`src/rtl/i8088_bus_pkg.sv`:
```
// Shared types and helpers for the 8088 minimum-mode bus slave.
// Address widths, FSM states and the window-match function.
package i8088_bus_pkg;

  localparam int MEM_AW = 20;
  localparam int IO_AW  = 16;

  typedef enum logic [2:0] {
    IDLE,
    ADDR,
    REQ,
    WAIT,
    HOLD
  } bus_slv_state_t;

  function automatic logic in_window(
    input logic [19:0] addr,
    input logic [19:0] base,
    input int          size_log2
  );
    return (addr >> size_log2) == (base >> size_log2);
  endfunction

endpackage

```
`src/rtl/i8088_wait_ctr.sv`:
```
// Saturating wait-state counter for the bus slave.
// Loading counts the strobe-sample cycle as the first wait cycle.
module i8088_wait_ctr (
  input  logic       CLK,
  input  logic       RESET,
  input  logic       clr,
  input  logic       en,
  input  logic [3:0] limit,
  output logic       done
);

  logic [3:0] cnt_q;

  always_ff @(posedge CLK) begin
    if (RESET) begin
      cnt_q <= 4'd0;
    end else if (clr) begin
      cnt_q <= (limit != 4'd0) ? 4'd1 : 4'd0;
    end else if (en && cnt_q != limit) begin
      cnt_q <= cnt_q + 4'd1;
    end
  end

  assign done = (cnt_q == limit);

endmodule

```
`src/rtl/i8088_bus_slave.sv`:
```
// Peripheral-side slave for the 8088 bus: address decode, wait states,
// and conversion of each selected strobe into one local req/ack transfer.
module i8088_bus_slave
  import i8088_bus_pkg::*;
#(
  parameter int          IO_SPACE    = 0,
  parameter logic [19:0] BASE_ADDR   = 20'hF0000,
  parameter int          SIZE_LOG2   = 12,
  parameter int          WAIT_STATES = 1
) (
  input  logic                 CLK,
  input  logic                 RESET,
  input  logic                 ALE,
  input  logic                 IOM,
  input  logic                 RD,
  input  logic                 WR,
  input  logic [11:0]          A,
  input  logic [7:0]           ad_in,
  output logic [7:0]           ad_out,
  output logic                 ad_oe,
  output logic                 READY,
  output logic                 mem_req,
  output logic                 mem_we,
  output logic [SIZE_LOG2-1:0] mem_addr,
  output logic [7:0]           mem_wdata,
  input  logic [7:0]           mem_rdata,
  input  logic                 mem_ack,
  output logic                 bus_err
);

  localparam int W = (IO_SPACE != 0) ? IO_AW : MEM_AW;
  localparam logic [19:0] WMASK = 20'((1 << W) - 1);

  bus_slv_state_t state_q, state_d;

  logic [SIZE_LOG2-1:0] offs_q;
  logic                 sel_q;
  logic                 stale_q;
  logic                 ack_seen_q;
  logic [7:0]           ad_out_q;
  logic                 ad_oe_q;
  logic                 ready_q;
  logic                 req_q;
  logic                 we_q;
  logic [SIZE_LOG2-1:0] maddr_q;
  logic [7:0]           wdata_q;
  logic                 err_q;

  logic [19:0] bus_addr;
  logic        sel_now;
  logic        go;
  logic        err;
  logic        leave;
  logic        done;

  assign bus_addr = {A, ad_in} & WMASK;
  assign sel_now  = (IOM == (IO_SPACE != 0)) &&
                    in_window(bus_addr, BASE_ADDR & WMASK, SIZE_LOG2);

  // A pending stale ack blocks new requests so acks never cross accesses.
  assign go    = (state_q == ADDR) && !ALE && sel_q &&
                 (RD ^ WR) && !stale_q;
  assign err   = (state_q == ADDR) && !ALE && sel_q && !RD && !WR;
  assign leave = (state_q == WAIT) && !ALE && done &&
                 (ack_seen_q || mem_ack);

  i8088_wait_ctr u_wait (
    .CLK   (CLK),
    .RESET (RESET),
    .clr   (go),
    .en    ((state_q == REQ) || (state_q == WAIT)),
    .limit (4'(WAIT_STATES)),
    .done  (done)
  );

  always_comb begin
    state_d = state_q;
    if (ALE) begin
      state_d = ADDR;
    end else begin
      unique case (state_q)
        IDLE: state_d = IDLE;
        ADDR: begin
          if (err)     state_d = HOLD;
          else if (go) state_d = REQ;
        end
        REQ:  state_d = WAIT;
        WAIT: if (leave) state_d = HOLD;
        HOLD: if (RD && WR) state_d = IDLE;
        default: state_d = IDLE;
      endcase
    end
  end

  always_ff @(posedge CLK) begin
    if (RESET) begin
      state_q    <= IDLE;
      offs_q     <= '0;
      sel_q      <= 1'b0;
      stale_q    <= 1'b0;
      ack_seen_q <= 1'b0;
      ad_out_q   <= 8'h00;
      ad_oe_q    <= 1'b0;
      ready_q    <= 1'b1;
      req_q      <= 1'b0;
      we_q       <= 1'b0;
      maddr_q    <= '0;
      wdata_q    <= 8'h00;
      err_q      <= 1'b0;
    end else begin
      state_q <= state_d;
      req_q   <= go;
      if (ALE) begin
        offs_q <= bus_addr[SIZE_LOG2-1:0];
        sel_q  <= sel_now;
      end
      if (go) begin
        we_q       <= ~WR;
        maddr_q    <= offs_q;
        ready_q    <= 1'b0;
        ack_seen_q <= 1'b0;
        if (!WR) wdata_q <= ad_in;
      end
      if (err) err_q <= 1'b1;
      if (state_q == WAIT && mem_ack) begin
        ack_seen_q <= 1'b1;
        if (!we_q) ad_out_q <= mem_rdata;
      end
      if (leave) begin
        ready_q <= 1'b1;
        ad_oe_q <= ~we_q & ~RD;
      end
      if (state_q == HOLD) ad_oe_q <= ad_oe_q & ~RD;
      if (stale_q && mem_ack) stale_q <= 1'b0;
      // Abort: an ack still owed to the dropped access must be swallowed.
      if (ALE) begin
        ready_q <= 1'b1;
        ad_oe_q <= 1'b0;
        if (state_q == REQ ||
            (state_q == WAIT && !ack_seen_q && !mem_ack))
          stale_q <= 1'b1;
      end
    end
  end

  assign ad_out    = ad_out_q;
  assign ad_oe     = ad_oe_q;
  assign READY     = ready_q;
  assign mem_req   = req_q;
  assign mem_we    = we_q;
  assign mem_addr  = maddr_q;
  assign mem_wdata = wdata_q;
  assign bus_err   = err_q;

endmodule

```
`config.mk`:
```
export PLATFORM = asap7
export DESIGN_NAME = i8088_bus_slave
export DESIGN_NICKNAME = d
export VERILOG_FILES = /design/src/rtl/i8088_bus_pkg.sv /design/src/rtl/i8088_wait_ctr.sv /design/src/rtl/i8088_bus_slave.sv
export SDC_FILE = /design/constraint.sdc
export NUM_CORES = 1
export LEC_CHECK = 0
export ABC_AREA = 1
export BUFFER_PORTS_ARGS = -buffer_cell BUFx2_ASAP7_75t_R
export CORE_AREA = 1 1 12.7 8.3
export CORNER = TC
export DETAILED_ROUTE_END_ITERATION = 16
export DIE_AREA = 0 0 13.7 9.3
export GPL_ROUTABILITY_DRIVEN = 0
export PLACE_DENSITY = 0.76
export SLEW_MARGIN = 10
export SYNTH_ARGS = -nofsm -noshare
export SYNTH_HDL_FRONTEND = slang
export SYNTH_HIERARCHICAL = 1
export SYNTH_MINIMUM_KEEP_SIZE = 0
export SYNTH_SLANG_ARGS = --single-unit
```
`constraint.sdc`:
```
# times in ps, capacitances in fF
create_clock -name CLK -period 280 [get_ports CLK]
set_input_delay 14 -clock CLK [delete_from_list [all_inputs] [get_ports CLK]]
set_output_delay 14 -clock CLK [all_outputs]
set_load 10 [all_outputs]
```
# Word level (Yosys, flattened, before mapping)
# Index checks and enable logic that the tools add are counted.
# op_classes
addsub	1
n_eq_ne	13
mux	15
n_bitwise	7
reduce_logical	35
# op_table
operator	count
logical AND 1 bit	16
two-way mux 3 bit	4
one-hot mux 3 bit (4 select lines)	1
two-way mux 1 bit	10
!= test 3 bit (second input constant)	3
equality test 8 bit (second input constant)	1
equality test 3 x 2 -> 1 bit (second input constant)	2
zero test 1 bit	6
AND reduction 3 bit	2
nonzero test 2 bit	3
adder 4 x 1 -> 4 bit (second input constant)	1
equality test 4 x 1 -> 1 bit (second input constant)	1
!= test 2 bit (second input constant)	2
!= test 4 x 1 -> 1 bit (second input constant)	1
!= test 4 bit (second input constant)	1
inverter 1 bit	4
AND reduction 2 bit	2
OR reduction 2 bit	2
equality test 3 x 1 -> 1 bit (second input constant)	1
equality test 3 bit (second input constant)	1
logical OR 1 bit	3
OR reduction 3 bit	1
bitwise AND 1 bit	2
bitwise XOR 1 bit	1
# totals
regBits	55
inputBits	35
word_cells	87

# Logic depth before layout (Yosys ltp)
# depth
depth_word	9
ltp_mapped	11

# Modules after synthesis
# Netlist, hierarchy kept.
# modules_own_cells
module	instances	cells_per_inst	area_each_um2	seq_area_each_um2
i8088_bus_slave	1	261	33.928	14.872
i8088_wait_ctr	1	45	5.774	1.166

# Worst setup path before layout
# OpenSTA, ideal clock, no wires.
# synth_path
path_kind	flip-flop to flip-flop
start	reg state_q[1]
end	reg u_wait.cnt_q[0]
setup_ps	20.7
arrival_time_ps	274.0
required_ps	259.3
slack_ps	-14.6
path_stages_with_launch	10
synth_period_minus_slack_ps	294.6
cell_sequence	DFFHQNx1 -> AND2x2 -> NAND3x2 -> NOR2x2 -> BUFx6f -> BUFx2 -> INVx2 -> AOI22x1 -> OAI21x1 -> AOI21x1
# synth_via
elab_chain_cells	6
# synth_rtl
item	line	rtl
start: declaration	i8088_bus_slave.sv:34	bus_slv_state_t state_q, state_d;
start signal: assignment	i8088_bus_slave.sv:111	state_q <= state_d;
equality test 3 x 1 -> 1 bit *	i8088_bus_slave.sv:61	assign go = (state_q == ADDR) && !ALE && sel_q &&
logical AND 1 bit * (3 in series)	i8088_bus_slave.sv:61	
logical AND 1 bit *	i8088_bus_slave.sv:62	(RD ^ WR) && !stale_q;
net go	i8088_bus_slave.sv:51	logic go;
two-way mux 1 bit / nonzero test 2 bit (equally long branches)	-	
end signal: assignment	i8088_wait_ctr.sv:18	cnt_q <= (limit != 4'd0) ? 4'd1 : 4'd0;
end signal: assignment	i8088_wait_ctr.sv:20	cnt_q <= cnt_q + 4'd1;
end: declaration	i8088_wait_ctr.sv:12	logic [3:0] cnt_q;
# Mark *: on every way through the listed nets, which the timed path passes. The rest lies on a longest branch.
# A chain may end at the register's enable or synchronous reset.

# Final worst setup path
# layout_path
start	reg state_q[0]
end	reg ad_out_q[7] (netlist: ad_out[7])
# layout_via
elab_chain_cells	3
# layout_rtl
item	line	rtl
equality test 3 x 2 -> 1 bit	i8088_bus_slave.sv:125	if (state_q == WAIT && mem_ack) begin
logical AND 1 bit	i8088_bus_slave.sv:125	
AND reduction 2 bit (no line)	-	
end signal: assignment	i8088_bus_slave.sv:127	if (!we_q) ad_out_q <= mem_rdata;
end: declaration	i8088_bus_slave.sv:40	logic [7:0] ad_out_q;
# No other way between the ends.

==> impl_results.md <==
- Global-route wire length before repair: 1290 microns
- Post-CTS Hold Fix Bufs: 44
- Worst setup skew after layout: 4.31 ps
- Clock network latency to the later pin of the worst-skew pair: 61 ps
- Total length of routed wires: 764 microns
- Antenna diode instance count: 0
- Count of synthesis-stage warnings from yosys: 33
- Global router's overall resource usage: 7.74%
- Share of final-layout standard cells stronger than drive strength 1: 40.3%
- Placed Cells incl. Taps: 432
- Fraction of the mapped netlist area in adder cells: 0%
- CTS tree: built
- Max Fclk: 3660 MHz
- Setup repair after global routing missed its margin: false
- Die outline width: 13.7 microns
- Height of the chip: 9.30 microns
- Hold Path Class: input pin to flop
- Mean cell area of the mapped netlist: 0.130 sq um
- Cell Pwr Density: 8430 nW/um^2
- Static leakage power: 44.8 nW
- Crit Reg-Reg Startpoint: state_q[0]$_SDFFE_PP0P_
- Starting DRT DRC Count: 67
- Post-DP Area: 46.3 sq um
- Setup_tns: 0 ps
- Maximum fanout encountered on the critical timing path: 16
- Initial Utilization: 48.5%
- Sequential-to-total area share from yosys stat: 40.4%
- Routed vias: 2,949
- Final non-filler cell total: 484
- Min Clock Period, post-route: 273 ps
- Count of buffers added by post-CTS timing repair for setup: 0
- Number of max-cap violations: 0
- Boundary Pins: 68
- Routing usage on M3: 14.4%
- Transition at the pin with the smallest max-transition slack: 115 ps
- M2 track demand over resource: 17.2%
- Setup crit end kind: flop
- Post-synthesis share of cell area spent on and, or, nand and nor gates: 21.8%
- Pin count of the biggest net entering global routing: 33
- Number of buffers added by the clock tree synthesis step: 5
- Vias in the first global route: 2,944
- Post-synthesis compound-gate area fraction: 26.2%
- Count of cell types in the netlist: 29
- Number of max-slew violations in the final report: 0
- Xor-xnor portion of the synthesized cell area: 2.42%
- Fin area: 50.8 sq um
- Clock-pin slew on the worst setup and hold paths: 32 ps
- Final core utilization: 62.0%
- Result of the run: finished clean
- WL M4: 67 microns
- Setup crit start kind: flop
- Number of instances in the synthesized netlist: 306
- Via density per instance: 6.09
- Placed wire-length estimate after detailed placement: 567 microns
- Routed len/inst: 1.58 microns
- Routed length on M2: 320 microns
- Total number of clock tree sinks: 55
- Critical path data arrival time: 320 ps
- Worst Setup Path Type: flop to flop
- Startpoint of the lowest-slack hold path: WR
- Residual DRC count: 0
- Main combinational cell family by area after synthesis: compound AO/OA/AOI/OAI gates
- Clock Tree Buf Depth: 2
- Standard-cell row count: 26
- Required time worst endpoint: 327 ps
- First-pass iteration count of the detailed router: 2
- DIE AREA: 127 sq um
- Grt ovf: 0
- Post-cts gate resize count: 0
- Layout overhead on the synthesized area: 27.9%
- Final hold violation count: 0
- M4 Use GR: 3.39%
- Min Hold Slack: 3.26 ps
- Register bit total from synthesis: 55
- Routed wl M3: 341 microns
- Final Cycle Share: 97.5%
- Number of input and output port buffers inserted: 67
- IR Drop Worst-Case VDD: 2870 uV
- Remaining antenna violation count after routing: 0
- Finish-stage setup viols: 0
- H-tree depth: 2
- # nets final: 466
- Rel. slew slack: 64.1%
- Layer with the highest usage after global routing: M2
- Core ar.: 81.9 sq um
- Clk Tree Root Cell: BUFx4_ASAP7_75t_R
- Startpoint of the most critical setup path: state_q[0]$_SDFFE_PP0P_
- Netlist Area Pre-Place: 39.7 sq um
- Fill cell count: 427
[routing by layer]
layer	vias up	part of all wire, %
M7	-	0
M3	152	45
M5	0	4.6
M6	0	0
M2	1539	42
M1	1216	-
M4	42	8.8
[sequential cells by signal, summed over array words and instances (netlist names), 3 cells and up]
register,flops
ad_out,8
mem_addr,12
state_q,3
mem_wdata,8
offs_q,12
u_wait/cnt_q,4
[logic make-up after synthesis]
family          Yosys count
compound gates           93
xor+xnor                  6
buf+inv                  65
flops                    55
other cells               2
simple gates             85
[critical path: stages (launching register included)]
cell and delay, ps:
DFFHQNx1_ASAP7_75t_R 64, INVx1_ASAP7_75t_R 35, NAND2x1_ASAP7_75t_R 39, NOR2x1_ASAP7_75t_R 28
NAND2x2_ASAP7_75t_R 47, OAI21x1_ASAP7_75t_R 21, AOI21x1_ASAP7_75t_R 17
[worst paths after layout]
| kind | cells after the start | endpoint | slack, ps |
|---|---|---|---|
| worst max-delay path | 6 | ad_out[7]$_SDFFE_PP0P_ | 7 |
| worst min-delay path | 4 | mem_wdata[4]$_SDFFE_PP0P_ | 3 |
| worst max register to register | 6 | ad_out[7]$_SDFFE_PP0P_ | 7 |
| worst min register to register | 1 | mem_addr[3]$_SDFFE_PP0P_ | 52 |
[area by class of cell]
type                    instances  area, sq um  area share, %
inverters                      52         2.38           4.68
flip-flops and latches         55         16.0           31.6
clock buffers                   5        0.510           1.00
multi-input cells             184         20.0           39.4
clock inverters                 3        0.744           1.46
tie cells                      10        0.437          0.861
repair buffers                123         9.14           18.0
well taps                      52         1.52           2.99
[cell usage after synthesis]
library cell / number / area [sq um]
OA211x2_ASAP7_75t_R: 12 / 1.40
XNOR2x2_ASAP7_75t_R: 2 / 0.321
NAND2x2_ASAP7_75t_R: 3 / 0.437
OA21x2_ASAP7_75t_R: 8 / 0.816
AND2x2_ASAP7_75t_R: 5 / 0.437
AND3x1_ASAP7_75t_R: 3 / 0.262
AO21x1_ASAP7_75t_R: 13 / 1.14
NOR2x2_ASAP7_75t_R: 4 / 0.583
AND4x1_ASAP7_75t_R: 2 / 0.204
NOR2x1_ASAP7_75t_R: 36 / 3.15
AOI22x1_ASAP7_75t_R: 2 / 0.292
BUFx6f_ASAP7_75t_R: 3 / 0.437
BUFx2_ASAP7_75t_R: 9 / 0.656
XOR2x2_ASAP7_75t_R: 4 / 0.642
AOI21x1_ASAP7_75t_R: 32 / 3.73
NAND3x2_ASAP7_75t_R: 1 / 0.292
NAND2x1_ASAP7_75t_R: 21 / 1.84
BUFx3_ASAP7_75t_R: 1 / 0.0875
INVx4_ASAP7_75t_R: 1 / 0.0875
AO32x1_ASAP7_75t_R: 1 / 0.117
TIEHIx1_ASAP7_75t_R: 1 / 0.0437
NAND3x1_ASAP7_75t_R: 5 / 0.802
NOR3x1_ASAP7_75t_R: 3 / 0.481
DFFHQNx1_ASAP7_75t_R: 55 / 16.0
OAI21x1_ASAP7_75t_R: 25 / 2.92
OR3x1_ASAP7_75t_R: 2 / 0.175
TIELOx1_ASAP7_75t_R: 1 / 0.0437
INVx1_ASAP7_75t_R: 48 / 2.10
INVx2_ASAP7_75t_R: 3 / 0.175
[cells in the final DEF (no fill, tap or decap), types with 3 or more instances in the layout]
cell type	n
NAND2x2_ASAP7_75t_R	3
BUFx2_ASAP7_75t_R	111
OA211x2_ASAP7_75t_R	12
BUFx4_ASAP7_75t_R	5
NOR3x1_ASAP7_75t_R	3
OAI21x1_ASAP7_75t_R	25
AO21x1_ASAP7_75t_R	13
NAND3x1_ASAP7_75t_R	5
BUFx3_ASAP7_75t_R	12
TIELOx1_ASAP7_75t_R	8
DFFHQNx1_ASAP7_75t_R	55
INVx1_ASAP7_75t_R	48
NOR2x2_ASAP7_75t_R	4
NAND2x1_ASAP7_75t_R	21
AOI21x1_ASAP7_75t_R	32
NOR2x1_ASAP7_75t_R	36
XOR2x2_ASAP7_75t_R	4
AND3x1_ASAP7_75t_R	3
AND2x2_ASAP7_75t_R	5
OA21x2_ASAP7_75t_R	8
[report_power, final]
part	switching [mW]	total (mW)	internal, mW	leakage, nW
Combinational	0.0332	0.0642	0.0310	31.6
Sequential	0.00377	0.240	0.236	12.1
Clock	0.0841	0.125	0.0404	0.992
Total	0.121	0.428	0.307	44.8
[stage by stage]
step / worst slack [ps] / total power [mW]
2_1_floorplan: 3.06 / 0.290
3_3_place_gp: 18.4 / 0.303
3_5_place_dp: 15.7 / 0.304
4_1_cts: 13.6 / 0.430
5_1_grt: 1.66 / 0.441
6_report: 6.87 / 0.428
No activity file was read; power rests on OpenSTA's default activity.
